**src/rtl/tqvp_dlmiles_i2c_pkg.sv**
```systemverilog
// Shared constants for the I2C receive path: RX shifter state encoding,
// byte geometry and counter widths.
package tqvp_dlmiles_i2c_pkg;

  localparam int CNT_W = 4;
  localparam int I2C_BITS_PER_BYTE = 8;

  // RX shifter states
  localparam logic [1:0] RXS_IDLE     = 2'd0;
  localparam logic [1:0] RXS_WAIT_LOW = 2'd1;
  localparam logic [1:0] RXS_SHIFT    = 2'd2;
  localparam logic [1:0] RXS_ACK      = 2'd3;

  // Count value held before the rise that completes a byte
  localparam logic [CNT_W-1:0] RX_LAST_BIT = CNT_W'(I2C_BITS_PER_BYTE - 1);

endpackage

```
**src/rtl/tqvp_dlmiles_i2c_glitchfilt.sv**
```systemverilog
// 1-bit glitch filter: the output follows the input only after the input has
// differed from the output for FILTER_LEN consecutive clk samples. Any sample
// agreeing with the output clears the run counter. Output resets to 1 (idle bus).
module tqvp_dlmiles_i2c_glitchfilt
  import tqvp_dlmiles_i2c_pkg::*;
#(
  parameter int FILTER_LEN = 3
) (
  input  logic clk,
  input  logic rst,
  input  logic d,
  output logic q
);

  localparam logic [CNT_W-1:0] LAST = CNT_W'(FILTER_LEN - 1);

  logic [CNT_W-1:0] cnt;

  // Count consecutive mismatching samples; flip the output on the last one
  always_ff @(posedge clk or posedge rst) begin
    if (rst) begin
      q   <= 1'b1;
      cnt <= '0;
    end else if (d == q) begin
      cnt <= '0;
    end else if (cnt >= LAST) begin
      q   <= d;
      cnt <= '0;
    end else begin
      cnt <= cnt + 1'b1;
    end
  end

endmodule

```
**src/rtl/tqvp_dlmiles_i2c_rxshift.sv**
```systemverilog
// I2C receive deserialiser. Armed once per byte by the FSM, samples SDA on
// SCL rises (MSB first), then captures the ACK bit. START/STOP detection and
// bus-busy tracking run in every state.
// Optional: define TQVP_DLMILES_I2C_RXSHIFT_FILTER_EN to put a FILTER_LEN
// glitch filter on both lines.
module tqvp_dlmiles_i2c_rxshift
  import tqvp_dlmiles_i2c_pkg::*;
#(
  parameter int FILTER_LEN = 3
) (
  input  logic       clk,
  input  logic       rst,
  input  logic       scl_i,
  input  logic       sda_i,
  input  logic       rx_arm_i,
  input  logic       rx_abort_i,
  output logic [7:0] rxd_data_o,
  output logic       rxd_valid_o,
  output logic       ack_o,
  output logic       ack_valid_o,
  output logic       busy_o,
  output logic       start_det_o,
  output logic       stop_det_o,
  output logic       bus_busy_o,
  output logic       err_io_o
);

  if (FILTER_LEN < 1 || FILTER_LEN > 15) begin : g_bad_len
    $error("FILTER_LEN must be in 1..15");
  end

  logic scl_f, sda_f;

`ifdef TQVP_DLMILES_I2C_RXSHIFT_FILTER_EN
  tqvp_dlmiles_i2c_glitchfilt #(.FILTER_LEN(FILTER_LEN)) u_scl_filt (
    .clk(clk), .rst(rst), .d(scl_i), .q(scl_f)
  );
  tqvp_dlmiles_i2c_glitchfilt #(.FILTER_LEN(FILTER_LEN)) u_sda_filt (
    .clk(clk), .rst(rst), .d(sda_i), .q(sda_f)
  );
`else
  assign scl_f = scl_i;
  assign sda_f = sda_i;
`endif

  logic scl_q, sda_q;
  logic rise, start_c, stop_c;
  logic [1:0] state;
  logic [CNT_W-1:0] bit_cnt;
  // Only the first seven bits need holding; the eighth goes straight to rxd_data_o
  logic [6:0] shreg;

  assign rise    = scl_f & ~scl_q;
  assign start_c = scl_f & scl_q & ~sda_f &  sda_q;
  assign stop_c  = scl_f & scl_q &  sda_f & ~sda_q;
  assign busy_o  = (state != RXS_IDLE);

  // Previous-sample registers; idle bus level is high
  always_ff @(posedge clk or posedge rst) begin
    if (rst) begin
      scl_q <= 1'b1;
      sda_q <= 1'b1;
    end else begin
      scl_q <= scl_f;
      sda_q <= sda_f;
    end
  end

  // Bus condition strobes and busy level, independent of capture state
  always_ff @(posedge clk or posedge rst) begin
    if (rst) begin
      start_det_o <= 1'b0;
      stop_det_o  <= 1'b0;
      bus_busy_o  <= 1'b0;
    end else begin
      start_det_o <= start_c;
      stop_det_o  <= stop_c;
      if (start_c)     bus_busy_o <= 1'b1;
      else if (stop_c) bus_busy_o <= 1'b0;
    end
  end

  // Capture FSM: abort beats everything, bus conditions mid-byte are errors
  always_ff @(posedge clk or posedge rst) begin
    if (rst) begin
      state       <= RXS_IDLE;
      bit_cnt     <= '0;
      shreg       <= '0;
      rxd_data_o  <= '0;
      rxd_valid_o <= 1'b0;
      ack_o       <= 1'b0;
      ack_valid_o <= 1'b0;
      err_io_o    <= 1'b0;
    end else begin
      rxd_valid_o <= 1'b0;
      ack_valid_o <= 1'b0;
      err_io_o    <= 1'b0;
      case (state)
        RXS_IDLE: begin
          if (rx_arm_i && !rx_abort_i) begin
            state   <= RXS_WAIT_LOW;
            bit_cnt <= '0;
          end
        end
        RXS_WAIT_LOW: begin
          // Skip any high phase already under way when armed
          if (rx_abort_i)  state <= RXS_IDLE;
          else if (!scl_f) state <= RXS_SHIFT;
        end
        RXS_SHIFT: begin
          if (rx_abort_i) begin
            state <= RXS_IDLE;
          end else if (start_c || stop_c) begin
            err_io_o <= 1'b1;
            state    <= RXS_IDLE;
          end else if (rise) begin
            shreg   <= {shreg[5:0], sda_f};
            bit_cnt <= bit_cnt + 1'b1;
            if (bit_cnt == RX_LAST_BIT) begin
              rxd_data_o  <= {shreg, sda_f};
              rxd_valid_o <= 1'b1;
              state       <= RXS_ACK;
            end
          end
        end
        default: begin // RXS_ACK
          if (rx_abort_i) begin
            state <= RXS_IDLE;
          end else if (start_c || stop_c) begin
            err_io_o <= 1'b1;
            state    <= RXS_IDLE;
          end else if (rise) begin
            ack_o       <= sda_f;
            ack_valid_o <= 1'b1;
            state       <= RXS_IDLE;
          end
        end
      endcase
    end
  end

endmodule

```
**config.mk**
```make
export PLATFORM = ihp-sg13g2
export DESIGN_NAME = tqvp_dlmiles_i2c_rxshift
export DESIGN_NICKNAME = d
export VERILOG_FILES = /design/src/rtl/tqvp_dlmiles_i2c_pkg.sv /design/src/rtl/tqvp_dlmiles_i2c_glitchfilt.sv /design/src/rtl/tqvp_dlmiles_i2c_rxshift.sv
export SDC_FILE = /design/constraint.sdc
export NUM_CORES = 1
export LEC_CHECK = 0
export CORE_MARGIN = 20
export CORE_UTILIZATION = 45
export CTS_CLUSTER_DIAMETER = 150
export DETAILED_ROUTE_END_ITERATION = 6
export DONT_BUFFER_PORTS = 1
export GPL_ROUTABILITY_DRIVEN = 0
export PLACE_DENSITY = 0.77
export RECOVER_POWER = 25
export SYNTH_ARGS = -nofsm -noshare
export SYNTH_HDL_FRONTEND = slang
export SYNTH_SLANG_ARGS = --single-unit
```
**constraint.sdc**
```tcl
create_clock -name clk -period 0.95 [get_ports clk]
set_input_delay 0.095 -clock clk [delete_from_list [all_inputs] [get_ports clk]]
set_output_delay 0.095 -clock clk [all_outputs]
set_load 0.01 [all_outputs]
```
==> flow_summary.html, run 1 <==
<table>
<tr><th>Metric</th><th>Value</th></tr>
<tr><th colspan="2">GRT</th></tr>
<tr><td>Largest net degree at the start of global routing</td><td>9</td></tr>
<tr><td>Via count of the first global-routing pass</td><td>just under 900</td></tr>
<tr><td>Number of antenna violations at the first check in global routing</td><td>0</td></tr>
<tr><td>Grt total ovfl</td><td>0</td></tr>
<tr><td>Global-route wire length before repair</td><td>between 5000 and 6000 µm</td></tr>
<tr><td>Global routing usage summed across all routing layers</td><td>4.24%</td></tr>
<tr><th colspan="2">Critical path</th></tr>
<tr><td>Crit-path cells</td><td>nand3_1, nor4_2, buf_4, mux2_1</td></tr>
<tr><td>Terminus of the critical flop-to-flop path</td><td>rxd_data_o[4]</td></tr>
<tr><td>Slowest CP cell</td><td>nor4_2</td></tr>
<tr><td>Levels on crit path</td><td>4</td></tr>
<tr><td>Worst EP arrival</td><td>1.05 ns</td></tr>
<tr><td>Worst setup path endpoint</td><td>rxd_data_o[4]</td></tr>
<tr><td>FF-to-FF Start</td><td>bit_cnt[0]</td></tr>
<tr><td>Top delay family on crit path</td><td>simple AND/OR/NAND/NOR gates</td></tr>
<tr><td>Launching element type of the critical path</td><td>flop</td></tr>
<tr><td>Class of the most critical setup path</td><td>reg2reg</td></tr>
<tr><td>Endpoint class of the critical path</td><td>flop</td></tr>
<tr><td>Buffers and inverters on the worst path</td><td>1</td></tr>
<tr><td>Maximum fanout along the worst path</td><td>6</td></tr>
<tr><td>Worst r2r path cells</td><td>4</td></tr>
<tr><td>Slowest Stage Delay on Critical Path</td><td>roughly 0.20 ns</td></tr>
<tr><td>Setup crit start</td><td>bit_cnt[0]</td></tr>
<tr><td>Required time of the worst setup path</td><td>1.04 ns</td></tr>
<tr><td>Register-to-Register Setup Slack</td><td>-0.01 ns</td></tr>
<tr><th colspan="2">Power and ir drop</th></tr>
<tr><td>Sw power</td><td>around 0.36 mW</td></tr>
<tr><td>Fraction of power consumed by combinational cells</td><td>5.1%</td></tr>
<tr><td>Power density of the placed cells</td><td>942 nW/µm²</td></tr>
<tr><td>Cell-internal power</td><td>between 2 and 2.5 mW</td></tr>
<tr><td>Pleak</td><td>roughly 150 nW</td></tr>
<tr><td>Fraction of power spent switching nets</td><td>14.3%</td></tr>
<tr><td>Power share of the sequential group</td><td>a little over two thirds</td></tr>
<tr><td>Clock group share of total power</td><td>between 20% and 30%</td></tr>
<tr><td>Worst IR drop on VDD</td><td>about 0.0031 V</td></tr>
<tr><th colspan="2">Layout</th></tr>
<tr><td>Fraction of final layout cells sized beyond drive strength 1</td><td>19.6%</td></tr>
<tr><td># nets final</td><td>about 140</td></tr>
<tr><td>Number of antenna cells inserted</td><td>0</td></tr>
<tr><td>Final cell count without fillers</td><td>138</td></tr>
<tr><td>Post-layout utilization of the core</td><td>55.8%</td></tr>
<tr><td>P&amp;R area growth vs syn</td><td>16.9%</td></tr>
<tr><th colspan="2">Synthesis</th></tr>
<tr><td>Most used flip-flop cell after synthesis</td><td>dfrbpq_1</td></tr>
<tr><td>Fraction of synthesized cell area taken by the top area cell type</td><td>about 64%</td></tr>
<tr><td>Syn Inst Count</td><td>102</td></tr>
<tr><td>Synth area leaders</td><td>dfrbpq_1, mux2_1, mux2_2, o21ai_1, nor2_1</td></tr>
<tr><td>Cell area after synthesis</td><td>2310 µm²</td></tr>
<tr><td>Most common cell in the synthesized netlist</td><td>dfrbpq_1</td></tr>
<tr><td>Total number of yosys warnings</td><td>1</td></tr>
<tr><td>Synthesized netlist net count</td><td>108</td></tr>
<tr><td>Library cells used by synthesis</td><td>25</td></tr>
<tr><td>Mean instance size in the synthesized netlist</td><td>22.6 µm²</td></tr>
<tr><td>Leading area contributor after synthesis</td><td>dfrbpq_1</td></tr>
<tr><td>Sequential element share of the synthesized area</td><td>~64%</td></tr>
<tr><td>Total of flip-flops plus latches after synthesis</td><td>30</td></tr>
<tr><td>List of most frequent post-synthesis cells</td><td>dfrbpq_1, mux2_1, inv_1, mux2_2</td></tr>
<tr><th colspan="2">Hold path</th></tr>
<tr><td>Number of instances on the worst hold path</td><td>1</td></tr>
<tr><td>Hold/Removal Path Class</td><td>in2reg</td></tr>
<tr><th colspan="2">Detailed routing</th></tr>
<tr><td>Initial DRC Count</td><td>58</td></tr>
<tr><td>Length of routed Metal4 wiring</td><td>~93 µm</td></tr>
<tr><td>Drt wl/cell</td><td>about 25 µm</td></tr>
<tr><td>DR DRC count</td><td>0</td></tr>
<tr><td>Wire length reported by the detailed router</td><td>3400 µm</td></tr>
<tr><td>Detailed-router iteration count before antenna repair</td><td>4</td></tr>
<tr><td>Routed Metal3 length</td><td>roughly 1500 µm</td></tr>
<tr><td>DRT Metal2 WL</td><td>about 1800 µm</td></tr>
<tr><td>Count of antenna-violating nets left after detailed routing</td><td>0</td></tr>
<tr><td>Post-detailed-route via-to-cell ratio</td><td>~6</td></tr>
<tr><td>Number of vias in the routed layout</td><td>832</td></tr>
<tr><th colspan="2">Floorplan</th></tr>
<tr><td>Die height</td><td>about 110 µm</td></tr>
<tr><td># rows</td><td>18</td></tr>
<tr><td>Placeable core region</td><td>just under 5000 µm²</td></tr>
<tr><td>Top-Level Pins</td><td>22</td></tr>
<tr><td>Total Die Area</td><td>12500 µm²</td></tr>
<tr><td>Initial Utilization</td><td>about 48%</td></tr>
<tr><td>Die X-Extent</td><td>112 µm</td></tr>
<tr><td>Well-tap cell count</td><td>0</td></tr>
<tr><th colspan="2">Clock tree</th></tr>
<tr><td>Number of clock sinks seen by CTS</td><td>30</td></tr>
<tr><td>CTS tree</td><td>built</td></tr>
<tr><td>Master cell of the clock root buffer</td><td>buf_4</td></tr>
<tr><td>H-tree level count</td><td>3</td></tr>
<tr><td>Post-CTS clock slew at the launch and capture registers of the worst setup and hold paths</td><td>~0.040 ns</td></tr>
<tr><td>Number of buffers on the longest clock path</td><td>2</td></tr>
<tr><td>Inserted Clock Buffers</td><td>9</td></tr>
<tr><td>Source-to-sink clock delay at the later pin of the worst-skew pair</td><td>around 0.21 ns</td></tr>
<tr><th colspan="2">STA</th></tr>
<tr><td>Max-fanout violation count</td><td>0</td></tr>
<tr><td>Worst Tran Pin Value</td><td>0.210 ns</td></tr>
<tr><td>Time the final worst path needs with I/O delays and setup</td><td>0.965 ns</td></tr>
<tr><td>Relative slew margins</td><td>between 90% and 100%</td></tr>
<tr><td>Final period util</td><td>102%</td></tr>
<tr><td>Worst Hold Slack</td><td>roughly 0.016 ns</td></tr>
<tr><td>Final worst clock skew</td><td>between 0.003 and 0.004 ns</td></tr>
<tr><td>Slew Viols, Final</td><td>0</td></tr>
<tr><td>Top achievable clock speed</td><td>roughly 1000 MHz</td></tr>
<tr><td>Final hold viol count</td><td>0</td></tr>
<tr><td>RSZ-0062 raised after global routing</td><td>true</td></tr>
<tr><td>Final Worst Setup Slack</td><td>-0.0146 ns</td></tr>
<tr><td>Number of setup violations in the final report</td><td>6</td></tr>
<tr><th colspan="2">Job</th></tr>
<tr><td>Max cap viols</td><td>0</td></tr>
<tr><th colspan="2">Outcome</th></tr>
<tr><td>Violated checks</td><td>setup timing</td></tr>
<tr><td>Run status</td><td>finished, violations left</td></tr>
<tr><th colspan="2">Placement</th></tr>
<tr><td>Inst Count DP</td><td>around 120</td></tr>
<tr><td>Hpwl dp</td><td>about 2600 µm</td></tr>
<tr><td>Number of port buffers</td><td>0</td></tr>
</table>
metal layers:
metal   vias up  share of wire [%]  global-route usage, %
Metal2      362                 53                   10.6
Metal4        0                2.7                      0
Metal5        -                  0                      0
Metal1      453                  -                      -
Metal3       17                 45                   6.81
area by class of cell:
class                           instances  area, µm²
Fill cell                             243       2140
Sequential cell                        30       1470
Multi-Input combinational cell         61        769
Timing Repair Buffer                   27        267
Clock buffer                            9        131
Inverter                                9       49.0
Clock inverter                          2       10.9
logic make-up after synthesis:
logic type / Yosys count / share of synthesized area (%)
muxes: 18 / 14.8
DFF: 30 / 63.7
AOI/OAI and AO/OA: 12 / 5.27
buffers and inverters: 11 / 3.46
xor gates and xnor gates: 1 / 0.629
and+or+nand+nor: 30 / 12.1
placed cells by master (no fill, tap or decap), types with 2 or more instances in the layout:
cell type | Yosys | final
buf_1 | 1 | 19
nor3_1 | 5 | 4
mux2_1 | 10 | 10
buf_2 | 0 | 2
a22oi_1 | 2 | 2
dlygate4sd3_1 | 0 | 3
buf_8 | 1 | 2
inv_1 | 9 | 11
dfrbpq_1 | 30 | 30
and2_1 | 3 | 3
buf_4 | 0 | 10
mux2_2 | 8 | 8
nand2_1 | 3 | 3
nor2_1 | 7 | 7
nand3_1 | 4 | 4
o21ai_1 | 7 | 7
state kept, by name (all words and copies together), names as in the netlist:
register     cells
ack_o            1
ack_valid_o      1
bit_cnt          4
bus_busy_o       1
err_io_o         1
rxd_data_o       8
rxd_valid_o      1
scl_q            1
sda_q            1
shreg            7
start_det_o      1
state            2
stop_det_o       1
power by group through the flow:
stage	clock, mW	combinational [mW]	sequential [mW]
CTS	0.650	0.125	1.78
finish	0.626	0.129	1.78
global route	0.701	0.145	1.79
floorplan	0	0.0749	1.80
detailed placement	0	0.112	1.80
global placement	0	0.108	1.80
how the worst min path moves through the flow:
| stage | start | end | slack [ns] |
|---|---|---|---|
| finish | sda_i | rxd_data_o[0] | 0.02 |
| floorplan | sda_i | sda_q | 0.15 |
| global route | sda_i | rxd_data_o[0] | 0.001 |
| CTS | sda_i | rxd_data_o[0] | 0.009 |
| global placement | sda_i | sda_q | 0.15 |
| detailed placement | sda_i | sda_q | 0.15 |
per-stage QoR:
stage / instance area (µm²) / TNS (ns) / total power [mW] / worst slack, ns
3_3_place_gp: 2440 / 0 / 1.91 / 0.0161
5_1_grt: 2700 / -0.740 / 2.63 / -0.0886
2_1_floorplan: 2310 / 0 / 1.88 / 0.0283
4_1_cts: 2660 / -0.101 / 2.56 / -0.0194
6_report: 2700 / -0.0553 / 2.54 / -0.0146
3_5_place_dp: 2440 / -0.163 / 1.91 / -0.0289
what timing repair did:
item                                   4_1_cts  5_1_grt
setup buffers                                4        3
endpoints found under the hold margin        6        0
pin swaps                                    2        5
setup endpoints to repair                    9       22
hold buffers                                 3        0
gates resized for setup                      0        6
worst register-to-register path, delay by kind of cell (launching register included):
family / cells / stage delay (ns)
AND/OR/NAND/NOR: 2 / 0.33
flip-flops: 1 / 0.19
buffers and inverters: 1 / 0.17
multiplexers: 1 / 0.16
Note: power is estimated with default switching activity, not from simulation.
==> inputs of run 2 (changes only) <==
--- a/config.mk
+++ b/config.mk
@@ -5,7 +5,7 @@
 export SDC_FILE = /design/constraint.sdc
 export NUM_CORES = 1
 export LEC_CHECK = 0
-export CORE_MARGIN = 20
+export CORE_MARGIN = 25
 export CORE_UTILIZATION = 45
 export CTS_CLUSTER_DIAMETER = 150
 export DETAILED_ROUTE_END_ITERATION = 6
==> flow_summary.html, run 2 (synthesis results as in run 1) <==
<table>
<tr><th>Metric</th><th>Value</th></tr>
<tr><th colspan="2">GRT</th></tr>
<tr><td>Largest net degree at the start of global routing</td><td>9 (unchanged)</td></tr>
<tr><td>Grt total ovfl</td><td>0 (unchanged)</td></tr>
<tr><td>Global-route wire length before repair</td><td>5770 µm (+1.5%)</td></tr>
<tr><td>Number of antenna violations at the first check in global routing</td><td>0 (unchanged)</td></tr>
<tr><td>Via count of the first global-routing pass</td><td>862 (-3.7%)</td></tr>
<tr><td>Global routing usage summed across all routing layers</td><td>3.70% (-0.53 points)</td></tr>
<tr><th colspan="2">Clock tree</th></tr>
<tr><td>Source-to-sink clock delay at the later pin of the worst-skew pair</td><td>0.21 ns (about the same)</td></tr>
<tr><td>Master cell of the clock root buffer</td><td>buf_4</td></tr>
<tr><td>Number of buffers on the longest clock path</td><td>2 (unchanged)</td></tr>
<tr><td>Number of clock sinks seen by CTS</td><td>30 (unchanged)</td></tr>
<tr><td>Inserted Clock Buffers</td><td>9 (unchanged)</td></tr>
<tr><td>CTS tree</td><td>built</td></tr>
<tr><td>Post-CTS clock slew at the launch and capture registers of the worst setup and hold paths</td><td>0.04 ns (about the same)</td></tr>
<tr><td>H-tree level count</td><td>3 (unchanged)</td></tr>
<tr><th colspan="2">Critical path</th></tr>
<tr><td>Endpoint class of the critical path</td><td>flop</td></tr>
<tr><td>Worst EP arrival</td><td>1.07 ns (+0.02 ns)</td></tr>
<tr><td>Launching element type of the critical path</td><td>flop</td></tr>
<tr><td>Class of the most critical setup path</td><td>reg2reg</td></tr>
<tr><td>Maximum fanout along the worst path</td><td>7 (+1)</td></tr>
<tr><td>Required time of the worst setup path</td><td>1.04 ns (about the same)</td></tr>
<tr><td>Register-to-Register Setup Slack</td><td>-0.03 ns (-0.02 ns)</td></tr>
<tr><th colspan="2">Floorplan</th></tr>
<tr><td>Die height</td><td>122 µm (+9.0%)</td></tr>
<tr><td>Top-Level Pins</td><td>22 (unchanged)</td></tr>
<tr><td>Die X-Extent</td><td>122 µm (+9.0%)</td></tr>
<tr><td># rows</td><td>18 (unchanged)</td></tr>
<tr><td>Initial Utilization</td><td>47.7% (unchanged)</td></tr>
<tr><td>Total Die Area</td><td>14800 µm² (+19%)</td></tr>
<tr><td>Well-tap cell count</td><td>0 (unchanged)</td></tr>
<tr><td>Placeable core region</td><td>4830 µm² (unchanged)</td></tr>
<tr><th colspan="2">Detailed routing</th></tr>
<tr><td>Number of vias in the routed layout</td><td>868 (+4.3%)</td></tr>
<tr><td>Post-detailed-route via-to-cell ratio</td><td>6.16 (+2.1%)</td></tr>
<tr><td>Detailed-router iteration count before antenna repair</td><td>5 (+1)</td></tr>
<tr><td>Wire length reported by the detailed router</td><td>3820 µm (+12%)</td></tr>
<tr><td>DR DRC count</td><td>0 (unchanged)</td></tr>
<tr><td>Initial DRC Count</td><td>63 (+8.6%)</td></tr>
<tr><td>Drt wl/cell</td><td>27.1 µm (+9.9%)</td></tr>
<tr><td>Count of antenna-violating nets left after detailed routing</td><td>0 (unchanged)</td></tr>
<tr><th colspan="2">Layout</th></tr>
<tr><td>Post-layout utilization of the core</td><td>55.9% (+0.15 points)</td></tr>
<tr><td>P&amp;R area growth vs syn</td><td>17.2%</td></tr>
<tr><td>Number of antenna cells inserted</td><td>0 (unchanged)</td></tr>
<tr><td>Leading cell types in the layout, fill and taps excluded</td><td>dfrbpq_1, buf_1, inv_1</td></tr>
<tr><td>Most common cell after layout, fill and taps aside</td><td>dfrbpq_1</td></tr>
<tr><td>Fraction of final layout cells sized beyond drive strength 1</td><td>18.4% (-1.1 points)</td></tr>
<tr><td>Largest registers</td><td>rxd_data_o x8, shreg x7, bit_cnt x4</td></tr>
<tr><td>Biggest register</td><td>rxd_data_o</td></tr>
<tr><td>Max reg flops</td><td>8 (unchanged)</td></tr>
<tr><td># nets final</td><td>147 (+2.1%)</td></tr>
<tr><th colspan="2">Outcome</th></tr>
<tr><td>Run status</td><td>finished, violations left</td></tr>
<tr><td>Violated checks</td><td>setup timing</td></tr>
<tr><th colspan="2">STA</th></tr>
<tr><td>Final Worst Setup Slack</td><td>-0.0304 ns (-0.0158 ns)</td></tr>
<tr><td>Final worst clock skew</td><td>0.00345 ns (-0.000361 ns)</td></tr>
<tr><td>Worst Hold Slack</td><td>0.0181 ns (+0.00245 ns)</td></tr>
<tr><td>Final period util</td><td>103% (+1.7 points)</td></tr>
<tr><td>Number of setup violations in the final report</td><td>8 (+2)</td></tr>
<tr><td>Time the final worst path needs with I/O delays and setup</td><td>0.980 ns (+0.0158 ns)</td></tr>
<tr><td>Final hold viol count</td><td>0 (unchanged)</td></tr>
<tr><td>Worst Tran Pin Value</td><td>0.203 ns (-0.00681 ns)</td></tr>
<tr><td>Top achievable clock speed</td><td>1020 MHz (-1.6%)</td></tr>
<tr><td>RSZ-0062 raised after global routing</td><td>true</td></tr>
<tr><td>Relative slew margins</td><td>91.9% (+0.27 points)</td></tr>
<tr><td>Slew Viols, Final</td><td>0 (unchanged)</td></tr>
<tr><td>Max-fanout violation count</td><td>0 (unchanged)</td></tr>
<tr><th colspan="2">Placement</th></tr>
<tr><td>Number of port buffers</td><td>0 (unchanged)</td></tr>
<tr><td>Hpwl dp</td><td>2860 µm (+12%)</td></tr>
<tr><td>Worst setup timing slack at the placement stage</td><td>-0.0646 ns (-0.0357 ns)</td></tr>
<tr><th colspan="2">Power and ir drop</th></tr>
<tr><td>Worst IR drop on VDD</td><td>0.0127 V (+310%)</td></tr>
<tr><td>Power density of the placed cells</td><td>939 nW/µm² (-0.24%)</td></tr>
<tr><td>Pleak</td><td>148 nW (-1.8%)</td></tr>
<tr><td>Power after layout</td><td>2.54 mW (about the same)</td></tr>
<tr><th colspan="2">Hold path</th></tr>
<tr><td>Hold/Removal Path Class</td><td>in2reg</td></tr>
<tr><th colspan="2">Job</th></tr>
<tr><td>Max cap viols</td><td>0 (unchanged)</td></tr>
</table>
[run 2: changes by cell type in the layout (fill, tap and decap cells not counted), sizes merged]
cell	delta
buf	+3
[run 2: layout make-up]
cell class              instances  area (µm²)
flip-flops and latches         30        1470
multi-input cells              61         771
repair buffers                 30         270
inverters                       9        49.0
fillers                       260        2130
clock inverters                 2        10.9
clock buffers                   9         131
[run 2: path summary, 6_finish.rpt]
kind	start	cells past startpoint	to
max in group asynchronous	rst	2	sda_q
min in group asynchronous	rst	1	shreg[4]
max	bit_cnt[1]	4	rxd_data_o[3]
min reg2reg	sda_q	1	start_det_o
min	sda_i	1	ack_o
max reg2reg	bit_cnt[1]	4	rxd_data_o[3]
[run 2: power by group]
part | internal [mW] | switching (mW)
Combinational | 0.0589 | 0.0674
Sequential | 1.76 | 0.0229
Clock | 0.351 | 0.277
Total | 2.17 | 0.367
[run 2: worst max-delay path, stage by stage, from the launching register on]
cell      delay, ns
dfrbpq_2       0.19
nand3_1        0.12
nor4_2         0.21
buf_4          0.18
mux2_1         0.16
[run 2: per-layer routing]
layer	track usage [%]	wire, µm	vias up	part of all wire, %
Metal5	0	0	-	0
Metal1	-	-	457	-
Metal3	6.18	1700	24	45
Metal2	8.96	2020	387	53
Metal4	0	95	0	2.5
[run 2: per-stage QoR]
| stage | area, µm² | TNS [ns] | cells |
|---|---|---|---|
| 6_report | 2700 | -0.200 | 141 |
| 4_1_cts | 2660 | -0.219 | 137 |
| 3_5_place_dp | 2440 | -0.440 | 120 |
| 3_3_place_gp | 2440 | 0 | 120 |
| 2_1_floorplan | 2310 | 0 | 102 |
| 5_1_grt | 2700 | -0.907 | 141 |
[run 2: what timing repair did]
| item | in CTS | in global routing |
|---|---|---|
| resized for setup | 0 | 4 |
| pin swaps | 1 | 2 |
| hold endpoints to repair | 6 | 0 |
| hold buffers | 3 | 0 |
| setup endpoints to repair | 8 | 20 |
| setup buffers | 3 | 4 |
==> inputs of run 3 (changes only) <==
--- a/config.mk
+++ b/config.mk
@@ -5,7 +5,7 @@
 export SDC_FILE = /design/constraint.sdc
 export NUM_CORES = 1
 export LEC_CHECK = 0
-export CORE_MARGIN = 25
+export CORE_MARGIN = 20
 export CORE_UTILIZATION = 45
 export CTS_CLUSTER_DIAMETER = 150
 export DETAILED_ROUTE_END_ITERATION = 6
==> constraint.sdc (replaced) <==
create_clock -name clk -period 0.8 [get_ports clk]
set_input_delay 0.08 -clock clk [delete_from_list [all_inputs] [get_ports clk]]
set_output_delay 0.08 -clock clk [all_outputs]
set_load 0.01 [all_outputs]
==> flow_summary.html, run 3 (synthesis results as in run 1) <==
<table>
<tr><th>Metric</th><th>Value</th></tr>
<tr><th colspan="2">Outcome</th></tr>
<tr><td>Run status</td><td>finished, violations left</td></tr>
<tr><td>Violated checks</td><td>setup timing</td></tr>
<tr><th colspan="2">Placement</th></tr>
<tr><td>Number of port buffers</td><td>0 (unchanged)</td></tr>
<tr><td>Hpwl dp</td><td>2620 µm (-8.4%)</td></tr>
<tr><td>Post-detailed-placement cell area</td><td>2500 µm² (+2.2%)</td></tr>
<tr><td>Worst setup timing slack at the placement stage</td><td>-0.153 ns (-0.0885 ns)</td></tr>
<tr><td>Inst Count DP</td><td>125 (+4.2%)</td></tr>
<tr><th colspan="2">Hold path</th></tr>
<tr><td>Hold/Removal Path Class</td><td>in2reg</td></tr>
<tr><td>Number of instances on the worst hold path</td><td>2 (+1)</td></tr>
<tr><td>Worst Hold Launch</td><td>rx_arm_i</td></tr>
<tr><th colspan="2">Floorplan</th></tr>
<tr><td>Total Die Area</td><td>12500 µm² (-16%)</td></tr>
<tr><td>Initial Utilization</td><td>47.7% (unchanged)</td></tr>
<tr><td># rows</td><td>18 (unchanged)</td></tr>
<tr><td>Top-Level Pins</td><td>22 (unchanged)</td></tr>
<tr><td>Placeable core region</td><td>4830 µm² (unchanged)</td></tr>
<tr><td>Well-tap cell count</td><td>0 (unchanged)</td></tr>
<tr><td>Die X-Extent</td><td>112 µm (-8.2%)</td></tr>
<tr><td>Die height</td><td>112 µm (-8.2%)</td></tr>
<tr><th colspan="2">Clock tree</th></tr>
<tr><td>Master cell of the clock root buffer</td><td>buf_4</td></tr>
<tr><td>Source-to-sink clock delay at the later pin of the worst-skew pair</td><td>0.22 ns (about the same)</td></tr>
<tr><td>Post-CTS clock slew at the launch and capture registers of the worst setup and hold paths</td><td>0.04 ns (about the same)</td></tr>
<tr><td>Number of clock sinks seen by CTS</td><td>30 (unchanged)</td></tr>
<tr><td>CTS tree</td><td>built</td></tr>
<tr><td>H-tree level count</td><td>3 (unchanged)</td></tr>
<tr><td>Number of buffers on the longest clock path</td><td>2 (unchanged)</td></tr>
<tr><td>Inserted Clock Buffers</td><td>9 (unchanged)</td></tr>
<tr><th colspan="2">Layout</th></tr>
<tr><td>P&amp;R area growth vs syn</td><td>27.9%</td></tr>
<tr><td>Biggest register</td><td>rxd_data_o</td></tr>
<tr><td>Number of antenna cells inserted</td><td>0 (unchanged)</td></tr>
<tr><td>Largest registers</td><td>rxd_data_o x8, shreg x7, bit_cnt x4</td></tr>
<tr><td># nets final</td><td>154 (+4.8%)</td></tr>
<tr><td>Most common cell after layout, fill and taps aside</td><td>buf_1</td></tr>
<tr><td>Final Instance Area</td><td>2950 µm² (+9.1%)</td></tr>
<tr><td>Max reg flops</td><td>8 (unchanged)</td></tr>
<tr><td>Fraction of final layout cells sized beyond drive strength 1</td><td>31.4% (+13 points)</td></tr>
<tr><td>Leading cell types in the layout, fill and taps excluded</td><td>buf_1, dfrbpq_1, inv_1, mux2_1, buf_4</td></tr>
<tr><td>Final cell count without fillers</td><td>153 (+8.5%)</td></tr>
<tr><td>Fill cell count</td><td>228 (-12%)</td></tr>
<tr><th colspan="2">Critical path</th></tr>
<tr><td>Endpoint class of the critical path</td><td>flop</td></tr>
<tr><td>Slowest Stage Delay on Critical Path</td><td>0.19 ns (-0.02 ns)</td></tr>
<tr><td>FF-to-FF Start</td><td>state[0]</td></tr>
<tr><td>Worst EP arrival</td><td>1.08 ns (about the same)</td></tr>
<tr><td>Crit-path cells</td><td>nand3b_1, nor4_2, buf_4, mux2_1</td></tr>
<tr><td>Slowest CP cell</td><td>dfrbpq_2</td></tr>
<tr><td>Worst r2r path cells</td><td>4 (unchanged)</td></tr>
<tr><td>Launching element type of the critical path</td><td>flop</td></tr>
<tr><td>Required time of the worst setup path</td><td>0.90 ns (-0.14 ns)</td></tr>
<tr><td>Setup crit start</td><td>state[0]</td></tr>
<tr><td>Maximum fanout along the worst path</td><td>7 (unchanged)</td></tr>
<tr><td>Class of the most critical setup path</td><td>reg2reg</td></tr>
<tr><th colspan="2">GRT</th></tr>
<tr><td>Global routing usage summed across all routing layers</td><td>4.73% (+1.0 points)</td></tr>
<tr><td>Global-route wire length before repair</td><td>6130 µm (+6.2%)</td></tr>
<tr><td>Number of antenna violations at the first check in global routing</td><td>0 (unchanged)</td></tr>
<tr><td>Via count of the first global-routing pass</td><td>897 (+4.1%)</td></tr>
<tr><td>Grt total ovfl</td><td>0 (unchanged)</td></tr>
<tr><td>Largest net degree at the start of global routing</td><td>9 (unchanged)</td></tr>
<tr><th colspan="2">STA</th></tr>
<tr><td>Worst Tran Pin Value</td><td>0.216 ns (+0.0126 ns)</td></tr>
<tr><td>Worst Hold Slack</td><td>0.0170 ns (-0.00113 ns)</td></tr>
<tr><td>Relative slew margins</td><td>91.4% (-0.50 points)</td></tr>
<tr><td>Final period util</td><td>123% (+20 points)</td></tr>
<tr><td>Number of setup violations in the final report</td><td>24 (+16)</td></tr>
<tr><td>Top achievable clock speed</td><td>1020 MHz (-0.21%)</td></tr>
<tr><td>Final Worst Setup Slack</td><td>-0.183 ns (-0.152 ns)</td></tr>
<tr><td>Final hold viol count</td><td>0 (unchanged)</td></tr>
<tr><td>Max-fanout violation count</td><td>0 (unchanged)</td></tr>
<tr><td>Slew Viols, Final</td><td>0 (unchanged)</td></tr>
<tr><td>Final worst clock skew</td><td>0.0100 ns (+0.00657 ns)</td></tr>
<tr><td>RSZ-0062 raised after global routing</td><td>true</td></tr>
<tr><td>Time the final worst path needs with I/O delays and setup</td><td>0.983 ns (+0.00210 ns)</td></tr>
<tr><th colspan="2">Power and ir drop</th></tr>
<tr><td>Worst IR drop on VDD</td><td>0.00703 V (-45%)</td></tr>
<tr><td>Pleak</td><td>142 nW (-4.6%)</td></tr>
<tr><td>Power density of the placed cells</td><td>1090 nW/µm² (+16%)</td></tr>
<tr><th colspan="2">Detailed routing</th></tr>
<tr><td>Number of vias in the routed layout</td><td>903 (+4.0%)</td></tr>
<tr><td>DR DRC count</td><td>0 (unchanged)</td></tr>
<tr><td>Wire length reported by the detailed router</td><td>4040 µm (+5.8%)</td></tr>
<tr><td>Detailed-router iteration count before antenna repair</td><td>4 (-1)</td></tr>
<tr><td>DRT Metal2 WL</td><td>2290 µm (+14%)</td></tr>
<tr><td>Routed Metal3 length</td><td>1590 µm (-6.6%)</td></tr>
<tr><td>Initial DRC Count</td><td>93 (+48%)</td></tr>
<tr><td>Drt wl/cell</td><td>26.4 µm (-2.5%)</td></tr>
<tr><td>Length of routed Metal4 wiring</td><td>152 µm (+60%)</td></tr>
<tr><td>Post-detailed-route via-to-cell ratio</td><td>5.90 (-4.1%)</td></tr>
<tr><td>Count of antenna-violating nets left after detailed routing</td><td>0 (unchanged)</td></tr>
<tr><th colspan="2">Job</th></tr>
<tr><td>Max cap viols</td><td>0 (unchanged)</td></tr>
</table>
## run 3: cell count changes in the layout (fill, tap and decap cells not counted), moves of 2 or more
cell / delta
buf_1: +2
buf_2: +3
nand2_2: +2
nor2_2: +2
dfrbpq_2: +4
nand2_1: -2
dfrbpq_1: -4
nor2_1: -2
buf_8: +6
## run 3: per-layer routing
layer	up-vias	GRT usage [%]	share of wire [%]
Metal2	392	13.2	57
Metal5	-	0	0
Metal4	0	0	3.8
Metal1	478	-	-
Metal3	33	6.60	39
## run 3: path summary, 6_finish.rpt
kind,endpoint,slack (ns)
setup / recovery,rxd_data_o[4],-0.18
hold / removal,state[0],0.02
setup reg to reg,rxd_data_o[4],-0.18
hold reg to reg,start_det_o,0.30
max in group asynchronous,shreg[1],0.43
min in group asynchronous,rxd_data_o[1],0.08
## run 3: area by class of cell
type | count | area, µm² | area share, %
Sequential cell | 30 | 1480 | 50.2
Clock buffer | 14 | 167 | 5.66
Inverter | 9 | 50.8 | 1.72
Clock inverter | 2 | 10.9 | 0.369
Timing Repair Buffer | 37 | 434 | 14.7
Multi-Input combinational cell | 61 | 807 | 27.4
## run 3: what timing repair did
item                                    CTS  global route
hold endpoints to repair                  9             1
hold buffers                              3             1
pin swaps                                 6             7
resized for setup                        15            11
endpoints found under the setup margin   23            26
setup buffers                             6             4
## run 3: per-stage QoR
stage                     utilization (%)  setup TNS, ns  total power, mW
after floorplan                         -          -1.33             2.23
after global placement               51.7          -1.59             2.27
after detailed placement             51.7          -1.97             2.28
after CTS                            59.0          -2.10             3.20
after global routing                 61.0          -4.17             3.31
final                                61.0          -3.02             3.21
## run 3: where the power goes
group / switching [mW] / internal, mW / total, mW
combinational: 0.102 / 0.130 / 0.232
sequential: 0.0255 / 2.10 / 2.12
clock: 0.373 / 0.488 / 0.861
## run 3: critical path: cells and delay by family (launching register included)
family	cells	cell delay [ns]
muxes	1	0.16
DFF	1	0.19
and+or+nand+nor	2	0.33
buffers and inverters	1	0.18
